The PDK used here is ASAP7 with modified .lib files: the timing, capacitance and power values were changed, while the .lef, .gds and wire RC files are unchanged. All results below are for the modified .lib, and differ from what the original PDK gives.

File: src/rtl/mips_pkg.sv
// Shared MIPS definitions: opcode constants, fetch FSM states and the default NOP word.
package mips_pkg;

  localparam logic [5:0] OP_RTYPE = 6'b000000;
  localparam logic [5:0] OP_J     = 6'b000010;
  localparam logic [5:0] OP_BEQ   = 6'b000100;
  localparam logic [5:0] OP_BNE   = 6'b000101;
  localparam logic [5:0] OP_ADDI  = 6'b001000;
  localparam logic [5:0] OP_LW    = 6'b100011;
  localparam logic [5:0] OP_SW    = 6'b101011;

  localparam logic [31:0] NOP_WORD_DEFAULT = 32'h0000_0000;

  typedef enum logic [1:0] {
    S_REQ   = 2'd0,
    S_WAIT  = 2'd1,
    S_VALID = 2'd2
  } fetch_state_e;

  function automatic logic [5:0] opcode_of(input logic [31:0] word);
    return word[31:26];
  endfunction

endpackage

File: src/rtl/next_pc_calc.sv
// Combinational redirect logic: decides whether control flow leaves the
// sequential path and which target wins (taken branch beats jump).
module next_pc_calc (
  input  logic [3:0]  pc_hi,
  input  logic        branch_eq,
  input  logic        branch_ne,
  input  logic        jump,
  input  logic        alu_zero,
  input  logic [31:0] br_pc4,
  input  logic [15:0] br_imm,
  input  logic [25:0] j_index,
  output logic        redirect,
  output logic [31:0] target
);

  logic        br_taken;
  logic [31:0] br_target;
  logic [31:0] j_target;

  always_comb begin
    br_taken  = (branch_eq & alu_zero) | (branch_ne & ~alu_zero);
    br_target = br_pc4 + {{14{br_imm[15]}}, br_imm, 2'b00};
    j_target  = {pc_hi, j_index, 2'b00};
    redirect  = br_taken | jump;
    target    = br_taken ? br_target : j_target;
  end

endmodule

File: src/rtl/fetch_unit.sv
// Instruction fetch stage: one outstanding req/ack fetch at a time, registered
// outputs to ID, PC redirect on taken branch or jump.
module fetch_unit
  import mips_pkg::*;
#(
  parameter logic [31:0] RESET_PC = 32'h0000_0000,
  parameter logic [31:0] NOP_WORD = NOP_WORD_DEFAULT
) (
  input  logic         clk,
  input  logic         rst,
  output logic         imem_req,
  output logic [31:0]  imem_addr,
  input  logic         imem_ack,
  input  logic [31:0]  imem_rdata,
  input  logic         id_stall,
  input  logic         branch_eq,
  input  logic         branch_ne,
  input  logic         jump,
  input  logic         alu_zero,
  input  logic [31:0]  br_pc4,
  input  logic [15:0]  br_imm,
  input  logic [25:0]  j_index,
  output logic [31:0]  instr,
  output logic [5:0]   opcode,
  output logic [31:0]  pc_plus4,
  output logic         instr_valid,
  output fetch_state_e fetch_state
);

  // Handshake: imem_req rises one cycle after entering S_REQ and holds with a
  // stable imem_addr until the single-cycle imem_ack; acks elsewhere are ignored.

  fetch_state_e state, state_n;
  logic [31:0]  pc, pc_n, pc_seq;
  logic [31:0]  addr_n, instr_n, pc4_n;
  logic         req_n, valid_n, discard, discard_n;
  logic         redirect;
  logic [31:0]  target;

  next_pc_calc u_next_pc_calc (
    .pc_hi     (pc[31:28]),
    .branch_eq (branch_eq),
    .branch_ne (branch_ne),
    .jump      (jump),
    .alu_zero  (alu_zero),
    .br_pc4    (br_pc4),
    .br_imm    (br_imm),
    .j_index   (j_index),
    .redirect  (redirect),
    .target    (target)
  );

  assign pc_seq      = pc + 32'd4;
  assign fetch_state = state;

  always_ff @(posedge clk) begin
    if (rst) state <= S_REQ;
    else     state <= state_n;
  end

  always_comb begin
    state_n   = state;
    pc_n      = pc;
    req_n     = imem_req;
    addr_n    = imem_addr;
    instr_n   = instr;
    pc4_n     = pc_plus4;
    valid_n   = instr_valid;
    discard_n = discard;
    case (state)
      S_REQ: begin
        if (redirect) begin
          pc_n    = target;
          instr_n = NOP_WORD;
          valid_n = 1'b0;
        end else begin
          req_n   = 1'b1;
          addr_n  = pc;
          state_n = S_WAIT;
        end
      end
      S_WAIT: begin
        if (imem_ack) begin
          req_n     = 1'b0;
          discard_n = 1'b0;
          state_n   = S_REQ;
          if (redirect) begin
            pc_n    = target;
            instr_n = NOP_WORD;
            valid_n = 1'b0;
          end else if (!discard) begin
            instr_n = imem_rdata;
            pc4_n   = pc_seq;
            pc_n    = pc_seq;
            valid_n = 1'b1;
            state_n = S_VALID;
          end
        end else if (redirect) begin
          // Request already in flight: keep req/addr, drop its data on arrival.
          pc_n      = target;
          instr_n   = NOP_WORD;
          valid_n   = 1'b0;
          discard_n = 1'b1;
        end
      end
      S_VALID: begin
        if (redirect) begin
          pc_n    = target;
          instr_n = NOP_WORD;
          valid_n = 1'b0;
          state_n = S_REQ;
        end else if (!id_stall) begin
          instr_n = NOP_WORD;
          valid_n = 1'b0;
          state_n = S_REQ;
        end
      end
      default: begin
        state_n   = S_REQ;
        req_n     = 1'b0;
        instr_n   = NOP_WORD;
        valid_n   = 1'b0;
        discard_n = 1'b0;
      end
    endcase
  end

  always_ff @(posedge clk) begin
    if (rst) begin
      pc          <= RESET_PC;
      imem_req    <= 1'b0;
      imem_addr   <= RESET_PC;
      instr       <= NOP_WORD;
      opcode      <= 6'd0;
      pc_plus4    <= 32'd0;
      instr_valid <= 1'b0;
      discard     <= 1'b0;
    end else begin
      pc          <= pc_n;
      imem_req    <= req_n;
      imem_addr   <= addr_n;
      instr       <= instr_n;
      opcode      <= opcode_of(instr_n);
      pc_plus4    <= pc4_n;
      instr_valid <= valid_n;
      discard     <= discard_n;
    end
  end

endmodule

File: config.mk
export PLATFORM = asap7
export DESIGN_NAME = fetch_unit
export DESIGN_NICKNAME = d
export VERILOG_FILES = /design/src/rtl/mips_pkg.sv /design/src/rtl/next_pc_calc.sv /design/src/rtl/fetch_unit.sv
export SDC_FILE = /design/constraint.sdc
export NUM_CORES = 1
export LEC_CHECK = 0
export BUFFER_PORTS_ARGS = -buffer_cell BUFx2_ASAP7_75t_R
export CAP_MARGIN = 25
export CORE_MARGIN = 0.5
export CORE_UTILIZATION = 51
export CORNER = TC
export DETAILED_ROUTE_END_ITERATION = 10
export PLACE_DENSITY = 0.78
export SYNTH_ARGS = -nofsm -noshare
export SYNTH_HDL_FRONTEND = slang
export SYNTH_SLANG_ARGS = --single-unit
export TC_NLDM_LIB_FILES = /design/modified/asap7sc7p5t_AO_RVT_TT_nldm_211120.lib /design/modified/asap7sc7p5t_INVBUF_RVT_TT_nldm_220122.lib /design/modified/asap7sc7p5t_OA_RVT_TT_nldm_211120.lib /design/modified/asap7sc7p5t_SIMPLE_RVT_TT_nldm_211120.lib /design/modified/asap7sc7p5t_SEQ_RVT_TT_nldm_220123.lib
File: constraint.sdc
# times in ps, capacitances in fF
create_clock -name clk -period 840 [get_ports clk]
set_clock_uncertainty 20 [all_clocks]
set_input_delay 168 -clock clk [delete_from_list [all_inputs] [get_ports clk]]
set_output_delay 168 -clock clk [all_outputs]
set_load 2 [all_outputs]
File: asap7_excerpts/config.mk
# Excerpt of asap7/config.mk
# A value set with ?= is a default, which the design's own settings replace.
export DONT_USE_CELLS          = *x1p*_ASAP7* *xp*_ASAP7*
export DONT_USE_CELLS          += SDF* ICG*
export PLACE_DENSITY ?= 0.60
export MIN_ROUTING_LAYER       ?= M2
export MIN_CLK_ROUTING_LAYER   ?= M4
export MAX_ROUTING_LAYER       ?= M7
File: asap7_excerpts/tech.lef
# Excerpt of asap7/lef/asap7_tech_1x_201209.lef
LAYER M1
  TYPE ROUTING ;
  DIRECTION VERTICAL ;
  PITCH 0.036 ;
  WIDTH 0.018 ;
END M1
LAYER M2
  TYPE ROUTING ;
  DIRECTION HORIZONTAL ;
  WIDTH 0.018 ;
  PITCH 0.045 0.036 ;
END M2
LAYER M3
  TYPE ROUTING ;
  DIRECTION VERTICAL ;
  PITCH 0.036 ;
  WIDTH 0.018 ;
END M3
LAYER M4
  TYPE ROUTING ;
  DIRECTION HORIZONTAL ;
  PITCH 0.048 ;
  WIDTH 0.024 ;
END M4
LAYER M5
  TYPE ROUTING ;
  DIRECTION VERTICAL ;
  PITCH 0.048 ;
  WIDTH 0.024 ;
END M5
LAYER M6
  TYPE ROUTING ;
  DIRECTION HORIZONTAL ;
  PITCH 0.064 ;
  WIDTH 0.032 ;
END M6
LAYER M7
  TYPE ROUTING ;
  DIRECTION VERTICAL ;
  PITCH 0.064 ;
  WIDTH 0.032 ;
  TYPE ROUTING ;
  DIRECTION VERTICAL ;
END M7
# Excerpt of asap7/lef/asap7sc7p5t_28_R_1x_220121a.lef
SITE asap7sc7p5t
  CLASS CORE ;
  SIZE 0.054 BY 0.270 ;
END asap7sc7p5t
File: asap7_excerpts/setRC.tcl
# Excerpt of asap7/setRC.tcl
# Resistance in kohm and capacitance in fF, per um of wire. Final timing uses extracted values instead.
set_layer_rc -layer M2 -resistance 4.62311E-02 -capacitance 1.84542E-01
set_layer_rc -layer M3 -resistance 3.63251E-02 -capacitance 1.53955E-01
set_layer_rc -layer M4 -resistance 2.03083E-02 -capacitance 1.89434E-01
set_layer_rc -layer M5 -resistance 1.93005E-02 -capacitance 1.71593E-01
set_layer_rc -layer M6 -resistance 1.18619E-02 -capacitance 1.76146E-01
set_layer_rc -layer M7 -resistance 1.25311E-02 -capacitance 1.47030E-01
set_wire_rc -signal -resistance 3.23151E-02 -capacitance 1.73323E-01
set_wire_rc -clock -resistance 5.13971E-02 -capacitance 1.44549E-01
File: asap7_excerpts/modified/cells.lib
/* modified .lib (not the original values) */
/* An excerpt, not the whole library; the values are the modified ones that the flow read. Cells:
   for some kinds of gate, the type with the most instances after synthesis. It also covers part of
   the worst setup path after layout. Some of that path's arcs have their delay table, with only the
   index points near the path's slews and loads. Where several tables fit an arc's edges, the
   slowest sets its delay; tables that set no delay on this path are left out. The other tables are
   samples, cut to their first index points. Units and nominal conditions, the same in each file,
   are given once. Other cells, attributes and tables are omitted. */
/* /design/modified/asap7sc7p5t_AO_RVT_TT_nldm_211120.lib (modified) */
library (asap7sc7p5t_AO_RVT_TT_nldm_211120) {
  delay_model : table_lookup;
  capacitive_load_unit (1,ff);
  leakage_power_unit : "1pW";
  time_unit : "1ps";
  voltage_unit : "1V";
  input_threshold_pct_fall : 50;
  input_threshold_pct_rise : 50;
  nom_voltage : 0.7;
  output_threshold_pct_fall : 50;
  output_threshold_pct_rise : 50;
  slew_lower_threshold_pct_fall : 10;
  slew_lower_threshold_pct_rise : 10;
  slew_upper_threshold_pct_fall : 90;
  slew_upper_threshold_pct_rise : 90;
  lu_table_template (delay_template_7x7_x1) {
    variable_1 : input_net_transition;
    variable_2 : total_output_net_capacitance;
  }
  cell (AO21x1_ASAP7_75t_R) {
    area : 0.08748;
    leakage_power () {
      value : 162.586;
    }
    pin (Y) {
      direction : output;
      function : "(A1 * A2) + (B)";
    }
    pin (A1) {
      direction : input;
      capacitance : 0.795116;
    }
    pin (A2) {
      direction : input;
      capacitance : 0.815129;
    }
    pin (B) {
      direction : input;
      capacitance : 0.816154;
    }
  }
  cell (AO222x2_ASAP7_75t_R) {
    area : 0.17496;
    pin (Y) {
      direction : output;
      function : "(A1 * A2) + (B1 * B2) + (C1 * C2)";
      timing () {
        related_pin : "B1";
        timing_sense : positive_unate;
        timing_type : combinational;
        when : "(A1 * !A2 * B2 * !C1 * !C2)";
        cell_rise (delay_template_7x7_x1) {
          index_1 ("40, 80");
          index_2 ("1.44, 2.88");
          values ( \
            "45.4597, 50.2494", \
            "56.7178, 61.8393" \
          );
        }
      }
    }
    pin (A1) {
      direction : input;
      capacitance : 0.783581;
    }
    pin (A2) {
      direction : input;
      capacitance : 0.735972;
    }
    pin (B1) {
      direction : input;
      capacitance : 0.778489;
    }
    pin (B2) {
      direction : input;
      capacitance : 0.713636;
    }
    pin (C1) {
      direction : input;
      capacitance : 0.842476;
    }
    pin (C2) {
      direction : input;
      capacitance : 0.780475;
    }
  }
}
/* /design/modified/asap7sc7p5t_INVBUF_RVT_TT_nldm_220122.lib (modified) */
library (asap7sc7p5t_INVBUF_RVT_TT_nldm_211120) {
  lu_table_template (delay_template_7x7_x1) {
    variable_1 : input_net_transition;
    variable_2 : total_output_net_capacitance;
  }
  cell (BUFx2_ASAP7_75t_R) {
    area : 0.0729;
    leakage_power () {
      value : 252.388;
    }
    pin (Y) {
      direction : output;
      function : "A";
      timing () {
        related_pin : "A";
        timing_sense : positive_unate;
        timing_type : combinational;
        cell_rise (delay_template_7x7_x1) {
          index_1 ("5, 10");
          index_2 ("1.44, 2.88, 5.76");
          values ( \
            "28.2795, 33.8163, 43.7935", \
            "31.248, 36.6684, 46.8285" \
          );
        }
      }
    }
    pin (A) {
      direction : input;
      capacitance : 0.560993;
    }
  }
  cell (INVx1_ASAP7_75t_R) {
    area : 0.04374;
    leakage_power () {
      value : 128.409;
    }
    pin (Y) {
      direction : output;
      function : "!A";
      timing () {
        related_pin : "A";
        timing_sense : negative_unate;
        timing_type : combinational;
        cell_rise (delay_template_7x7_x1) {
          index_1 ("5, 10, 20");
          index_2 ("0.72, 1.44");
          values ( \
            "8.9793, 12.7936", \
            "11.3092, 15.1007", \
            "15.0712, 19.8492" \
          );
        }
      }
    }
    pin (A) {
      direction : input;
      capacitance : 0.626127;
    }
  }
}
/* /design/modified/asap7sc7p5t_OA_RVT_TT_nldm_211120.lib (modified) */
library (asap7sc7p5t_OA_RVT_TT_nldm_211120) {
  lu_table_template (delay_template_7x7_x1) {
    variable_1 : input_net_transition;
    variable_2 : total_output_net_capacitance;
  }
  power_lut_template (power_template_7x7_x1) {
    variable_1 : input_transition_time;
    variable_2 : total_output_net_capacitance;
  }
  cell (OA211x2_ASAP7_75t_R) {
    area : 0.11664;
    leakage_power () {
      value : 294.71;
    }
    pin (Y) {
      direction : output;
      function : "(A1 * B * C) + (A2 * B * C)";
      internal_power () {
        related_pin : "C";
        when : "(!A1 * A2 * B)";
        rise_power (power_template_7x7_x1) {
          index_1 ("5, 10");
          index_2 ("1.44, 2.88");
          values ( \
            "0.253607, 0.261937", \
            "0.250951, 0.259469" \
          );
        }
      }
    }
    pin (A1) {
      direction : input;
      capacitance : 0.727257;
    }
    pin (A2) {
      direction : input;
      capacitance : 0.770193;
    }
    pin (B) {
      direction : input;
      capacitance : 0.58678;
    }
    pin (C) {
      direction : input;
      capacitance : 0.602636;
    }
  }
  cell (OA31x2_ASAP7_75t_R) {
    area : 0.2187;
    pin (Y) {
      direction : output;
      function : "(A1 * B1) + (A2 * B1) + (A3 * B1)";
      timing () {
        related_pin : "A3";
        timing_sense : positive_unate;
        timing_type : combinational;
        cell_rise (delay_template_7x7_x1) {
          index_1 ("20, 40");
          index_2 ("1.44, 2.88");
          values ( \
            "49.3854, 55.9079", \
            "59.0743, 65.6581" \
          );
        }
      }
    }
    pin (A1) {
      direction : input;
      capacitance : 1.31382;
    }
    pin (A2) {
      direction : input;
      capacitance : 1.32061;
    }
    pin (A3) {
      direction : input;
      capacitance : 1.58482;
    }
    pin (B1) {
      direction : input;
      capacitance : 0.747682;
    }
  }
  cell (OAI21x1_ASAP7_75t_R) {
    area : 0.11664;
    pin (Y) {
      direction : output;
      function : "(!A1 * !A2) + (!B)";
      timing () {
        related_pin : "B";
        timing_sense : negative_unate;
        timing_type : combinational;
        when : "(!A1 * A2)";
        cell_rise (delay_template_7x7_x1) {
          index_1 ("10, 20, 40");
          index_2 ("0.72, 1.44");
          values ( \
            "12.7723, 15.4986", \
            "16.9015, 20.6245", \
            "22.4829, 27.787" \
          );
        }
      }
    }
    pin (A1) {
      direction : input;
      capacitance : 1.65748;
    }
    pin (A2) {
      direction : input;
      capacitance : 1.41922;
    }
    pin (B) {
      direction : input;
      capacitance : 1.86353;
    }
  }
}
/* /design/modified/asap7sc7p5t_SIMPLE_RVT_TT_nldm_211120.lib (modified) */
library (asap7sc7p5t_SIMPLE_RVT_TT_nldm_211120) {
  lu_table_template (delay_template_7x7_x1) {
    variable_1 : input_net_transition;
    variable_2 : total_output_net_capacitance;
  }
  power_lut_template (power_template_7x7_x1) {
    variable_1 : input_transition_time;
    variable_2 : total_output_net_capacitance;
  }
  cell (AND2x2_ASAP7_75t_R) {
    area : 0.08748;
    leakage_power () {
      value : 337.019;
    }
    pin (Y) {
      direction : output;
      function : "(A * B)";
      timing () {
        related_pin : "A";
        timing_sense : positive_unate;
        timing_type : combinational;
        cell_rise (delay_template_7x7_x1) {
          index_1 ("5, 10");
          index_2 ("1.44, 2.88, 5.76");
          values ( \
            "33.5529, 39.7401, 50.4896", \
            "35.6444, 41.8129, 52.6039" \
          );
        }
      }
      internal_power () {
        related_pin : "B";
        rise_power (power_template_7x7_x1) {
          index_1 ("5, 10");
          index_2 ("1.44, 2.88");
          values ( \
            "0.196109, 0.204987", \
            "0.192321, 0.201102" \
          );
        }
      }
    }
    pin (A) {
      direction : input;
      capacitance : 0.599324;
    }
    pin (B) {
      direction : input;
      capacitance : 0.652639;
    }
  }
  cell (MAJx2_ASAP7_75t_R) {
    area : 0.13122;
    leakage_power () {
      value : 249.734;
    }
    pin (Y) {
      direction : output;
      function : "(A * B) + (A * C) + (B * C)";
      timing () {
        related_pin : "A";
        timing_sense : positive_unate;
        timing_type : combinational;
        cell_rise (delay_template_7x7_x1) {
          index_1 ("5, 10");
          index_2 ("1.44, 2.88");
          values ( \
            "29.8749, 35.1761", \
            "31.9085, 37.1992" \
          );
        }
      }
    }
    pin (A) {
      direction : input;
      capacitance : 0.806784;
    }
    pin (B) {
      direction : input;
      capacitance : 1.52241;
    }
    pin (C) {
      direction : input;
      capacitance : 1.29466;
    }
  }
  cell (NAND2x1_ASAP7_75t_R) {
    area : 0.08748;
    leakage_power () {
      value : 182.471;
    }
    pin (Y) {
      direction : output;
      function : "(!A) + (!B)";
      timing () {
        related_pin : "A";
        timing_sense : negative_unate;
        timing_type : combinational;
        cell_rise (delay_template_7x7_x1) {
          index_1 ("5, 10");
          index_2 ("0.72, 1.44, 2.88");
          values ( \
            "17.7448, 22.8136, 32.7", \
            "20.6782, 25.9133, 35.7667" \
          );
        }
      }
    }
    pin (A) {
      direction : input;
      capacitance : 1.25753;
    }
    pin (B) {
      direction : input;
      capacitance : 1.25772;
    }
  }
  cell (NOR2x1_ASAP7_75t_R) {
    area : 0.08748;
    leakage_power () {
      value : 172.332;
    }
    pin (Y) {
      direction : output;
      function : "(!A * !B)";
      timing () {
        related_pin : "A";
        timing_sense : negative_unate;
        timing_type : combinational;
        cell_rise (delay_template_7x7_x1) {
          index_1 ("5, 10");
          index_2 ("0.72, 1.44");
          values ( \
            "13.8642, 18.0554", \
            "16.1104, 20.3346" \
          );
        }
      }
    }
    pin (A) {
      direction : input;
      capacitance : 1.31178;
    }
    pin (B) {
      direction : input;
      capacitance : 1.33251;
    }
  }
  cell (OR3x1_ASAP7_75t_R) {
    area : 0.08748;
    leakage_power () {
      value : 239.063;
    }
    pin (Y) {
      direction : output;
      function : "(A) + (B) + (C)";
      timing () {
        related_pin : "C";
        timing_sense : positive_unate;
        timing_type : combinational;
        cell_fall (delay_template_7x7_x1) {
          index_1 ("10, 20, 40, 80");
          index_2 ("2.88, 5.76");
          values ( \
            "56.7729, 71.8587", \
            "59.7995, 74.9346", \
            "65.333, 80.4255", \
            "73.6266, 88.9813" \
          );
        }
      }
    }
    pin (A) {
      direction : input;
      capacitance : 0.621084;
    }
    pin (B) {
      direction : input;
      capacitance : 0.580715;
    }
    pin (C) {
      direction : input;
      capacitance : 0.581015;
    }
  }
  cell (XNOR2x2_ASAP7_75t_R) {
    area : 0.16038;
    leakage_power () {
      value : 636.285;
    }
    pin (Y) {
      direction : output;
      function : "(A * B) + (!A * !B)";
      timing () {
        related_pin : "A";
        timing_sense : positive_unate;
        timing_type : combinational;
        when : "B";
        cell_rise (delay_template_7x7_x1) {
          index_1 ("5, 10");
          index_2 ("1.44, 2.88");
          values ( \
            "21.0035, 24.5481", \
            "22.1109, 25.655" \
          );
        }
      }
    }
    pin (A) {
      direction : input;
      capacitance : 1.36172;
    }
    pin (B) {
      direction : input;
      capacitance : 1.31649;
    }
  }
}
/* /design/modified/asap7sc7p5t_SEQ_RVT_TT_nldm_220123.lib (modified) */
library (asap7sc7p5t_SEQ_RVT_TT_nldm_220123) {
  lu_table_template (delay_template_7x7) {
    variable_1 : input_net_transition;
    variable_2 : total_output_net_capacitance;
  }
  power_lut_template (passive_power_template_7x1) {
    variable_1 : input_transition_time;
  }
  cell (DFFHQNx1_ASAP7_75t_R) {
    area : 0.2916;
    leakage_power () {
      value : 454.879;
    }
    pin (QN) {
      direction : output;
      function : "IQN";
      timing () {
        related_pin : "CLK";
        timing_sense : non_unate;
        timing_type : rising_edge;
        cell_fall (delay_template_7x7) {
          index_1 ("20, 40");
          index_2 ("5.76, 11.52, 23.04");
          values ( \
            "76.3841, 97.0178, 135.181", \
            "82.014, 102.663, 140.816" \
          );
        }
      }
    }
    pin (CLK) {
      direction : input;
      capacitance : 0.479483;
      internal_power () {
        when : "(!D * !QN)";
        fall_power (passive_power_template_7x1) {
          index_1 ("5, 10");
          values ( \
            "0.533668, 0.530477" \
          );
        }
      }
    }
    pin (D) {
      direction : input;
      capacitance : 0.56441;
    }
    ff (IQN,IQNN) {
      clocked_on : "CLK";
      next_state : "!D";
    }
  }
}
Results with the modified .lib:
==> Use of the excerpt's cells after synthesis <==
{ "synth_cell_usage": {"columns": ["cell", "count", "total_area_um2"], "rows": [
  ["DFFHQNx1", 133, 38.783],
  ["INVx1", 133, 5.817],
  ["AND2x2", 104, 9.098],
  ["BUFx2", 87, 6.342],
  ["OA211x2", 63, 7.348],
  ["NAND2x1", 52, 4.549],
  ["AO21x1", 44, 3.849],
  ["OR3x1", 35, 3.062],
  ["XNOR2x2", 33, 5.293],
  ["NOR2x1", 21, 1.837],
  ["OAI21x1", 18, 2.100],
  ["MAJx2", 13, 1.706],
  ["AO222x2", 9, 1.575],
  ["OA31x2", 4, 0.875],
  ["other types (26)", 271, 32.338],
  ["all cells", 1020, 124.572]
]} }

==> Slew, load and delay along the final worst setup path <==
Loads are pin plus wire capacitance. Wire resistance can move a delay away from a plain table lookup.
{ "layout_launch": {"path_type": "reg-to-reg", "launch_clk_at_ps": 149.8} }
{ "layout_arcs": {"columns": ["cell", "pins", "edge_in_out", "input_wire_delay_ps", "in_slew_ps", "output_load_fF", "arc_delay_ps"], "rows": [
  ["DFFHQNx1", "CLK to QN", "rise to fall", 0.0, 26.3, 6.60, 80.9],
  ["OR5x1", "B to Y", "fall to fall", 0.6, 60.6, 3.34, 96.5],
  ["OR4x1", "C to Y", "fall to fall", 0.2, 52.9, 1.92, 75.1],
  ["OR5x1", "D to Y", "fall to fall", 0.3, 34.9, 8.31, 121.6],
  ["OR3x2", "B to Y", "fall to fall", 1.7, 104.4, 4.33, 91.5],
  ["OR3x1", "C to Y", "fall to fall", 0.2, 39.9, 3.93, 70.5],
  ["OR4x1", "D to Y", "fall to fall", 0.6, 52.7, 1.90, 74.5],
  ["OAI21x1", "B to Y", "fall to rise", 0.1, 35.3, 0.85, 22.1],
  ["AO222x2", "B1 to Y", "rise to rise", 0.1, 41.8, 1.68, 46.7],
  ["OA31x2", "A3 to Y", "rise to rise", 0.1, 22.9, 0.60, 47.0]
]} }
{ "layout_path_end": {"arrival_ps": 880.1, "t_required_ps": 953.7, "slack_ps": 73.7} }

Results with the modified .lib:
==> impl_metrics.ini <==
[grt]
grt_first_pass_wirelength_um = 4260
grt_usage = 0.117
grt_start_max_net_pins = 43
grt-ovfl-total = 0
grt_pass1_vias = 8783

[cts]
clk_latency_ps = 150
path_clk_slew_ps = 26
cts_buffer_depth = 2
cts_hold_buffers = 0
cts_buffers = 17
cts_setup_buffers = 0
cts_resized = 0
cts_tree = done
cts_root_buf = BUFx4
cts_max_level = 4
cts_sinks = 133

[run_status]
outcome = finished, final reports clean

[floorplan]
rows = 57
ioPinCount = 220
core_area_um2 = 239
start_util = 0.520
die_h_um = 16.6
dieWidth_um = 16.6
die_area_um2 = 276

[worst_setup_path]
path_cells = OR5x1 > OR4x1 > OR5x1 > OR3x2 > OR3x1 > OR4x1 > OAI21x1 > AO222x2 > OA31x2
timing.rr.start = pc[3]
critPathTopFamily = simple AND/OR/NAND/NOR gates
end_kind = flop
path_class = reg -> reg
crit_fanout = 8
worstPathArrival_ps = 880
crit_start = pc[3]
max_stage_delay_ps = 122
worstPathRequired_ps = 954
slowest_stage = OR5x1
path_buf_inv = 0
start_kind = flop

[sta]
rsz0062_at_grt = no
max_freq_mhz = 1300
period_share = 0.912
finalMaxSlewViolations = 0
finalWorstSetupSlack_ps = 73.7
setup_tns_ps = 0
hold_viol = 0
setup_violations = 0
worst_pin_slew_ps = 223
min_period_ps = 766
slew_headroom = 0.302

[place]
place.detailed.hpwl_um = 2090
port_buffers = 219
gp_congestion = 0.551
dp.cells = 1286
post-place-ws_ps = 6.31

[synthesis]
synth_xor_area_frac = 0.0824
syn_avg_cell_area_um2 = 0.122
synth_area_leader_cell = DFFHQNx1
netlist_top_cells_count = DFFHQNx1 (133), INVx1 (133), AND2x2 (104), BUFx2 (87), OA211x2 (63)
synth_comb_area_leader = compound AO/OA/AOI/OAI gates
synth_area_um2 = 125
synth_seq_area_share = 0.311
synthCells = 1020
ys_top_cells_by_area = DFFHQNx1 (31%), AND2x2 (7.3%), OA211x2 (5.9%)
ys_warn_count = 1
synthAdderAreaFrac = 0.0153
synthSimpleGateAreaFrac = 0.221
synth_seq_cells = 133
synth-compound-area-share = 0.267
synth-main-ff-cell = DFFHQNx1
synth_top_area_frac = 0.311
syn_nets = 1135
post_synth_num_cell_types = 40
async_flop_share = 0

[final_layout]
final_nets = 1306
drive_gt1_frac = 0.505
nFillCells = 1324
multi_input_area_um2 = 73.0
fin_cells = 1317
n_antenna_cell = 0
seqCellArea_um2 = 38.8
area_delta_synth_final_pct = 16.4

[routing]
drtIter0Drc = 206
via_per_inst = 7.48
avgRoutedWirePerCell_um = 2.06
drtPass1Iterations = 6
drc_errors = 0
ant_nets = 0
wl_um = 2710
vias = 9847

[min_path]
worstHoldPathType = in -> reg
holdCritStartpoint = br_pc4[0]

[pwr]
power_uw = 536
leakagePower_nw = 270
ir_drop_v = 0.00151
powerDensity_nw_per_um2 = 3700

[run]
maxCapViolCount = 0
layout by cell type, fill, tap and decap left out, types with 15 or more instances in the layout:
cell type / instances
INVx1: 132
OR2x2: 21
OA211x2: 63
OR3x1: 35
OAI21x1: 18
AND2x2: 104
BUFx10: 21
AND3x1: 36
NAND2x1: 52
AO22x1: 15
XOR2x2: 31
AO21x1: 43
BUFx3: 20
BUFx2: 220
AO32x1: 39
DFFHQNx1: 132
XNOR2x2: 33
NOR2x1: 21
OA21x2: 42
path summary, 6_finish.rpt:
| check | endpoint | slack (ps) | cells past startpoint |
|---|---|---|---|
| setup / recovery | pc[31] | 74 | 9 |
| hold / removal | pc[0] | 65 | 3 |
| setup reg to reg | pc[31] | 74 | 9 |
| hold reg to reg | pc_plus4[3] | 68 | 2 |
report_power, final:
part	switching [mW]	total [mW]	internal, mW
logic	0.0694	0.151	0.0816
clock network	0.0748	0.187	0.112
registers	0.0126	0.199	0.186
total	0.157	0.536	0.379
logic make-up (layout without fill, tap and decap cells):
kind of cell / count (synthesis) / after routing
AO/OA/AOI/OAI: 280 / 280
XOR/XNOR: 64 / 64
flip-flops: 133 / 133
buffers and inverters: 225 / 408
adder cells (fa/ha/maj): 14 / 14
AND/OR/NAND/NOR: 304 / 304
worst register-to-register path: cells and delay by family, from the launching register on:
family | cells | stage delay (ps)
flops | 1 | 81
compound gates | 3 | 116
simple gates | 6 | 533
flip-flops by register name (all words and copies together) (netlist names):
name / flops
imem_req: 1
discard: 1
instr: 32
instr_valid: 1
imem_addr: 32
fetch_state: 2
pc_plus4: 32
pc: 32
stage by stage:
stage	hold slack [ps]	instance area, µm²	util
floorplan	63.3	125	-
global placement	68.3	139	0.583
detailed placement	67.7	139	0.583
CTS	61.4	145	0.606
global route	56.8	145	0.606
finish	64.5	145	0.606
cell type report:
type	instances	share of cell area
timing repair buffer	244	0.127
inverter	133	0.0404
clock buffer	27	0.0356
sequential	133	0.268
multi-input combinational	662	0.504
tap	114	0.0229
clock inverter	4	0.00231
layer usage:
layer / global-route usage / share of wire / wire [µm] / vias to the layer above
M7: 0 / 0 / 0 / -
M4: 0.0328 / 0.12 / 319 / 94
M2: 0.296 / 0.40 / 1090 / 5258
M6: 0 / 0 / 0 / 0
M3: 0.216 / 0.45 / 1230 / 641
M5: 0.0294 / 0.025 / 68 / 0
M1: - / - / - / 3854
No activity file was read; power rests on OpenSTA's default activity.
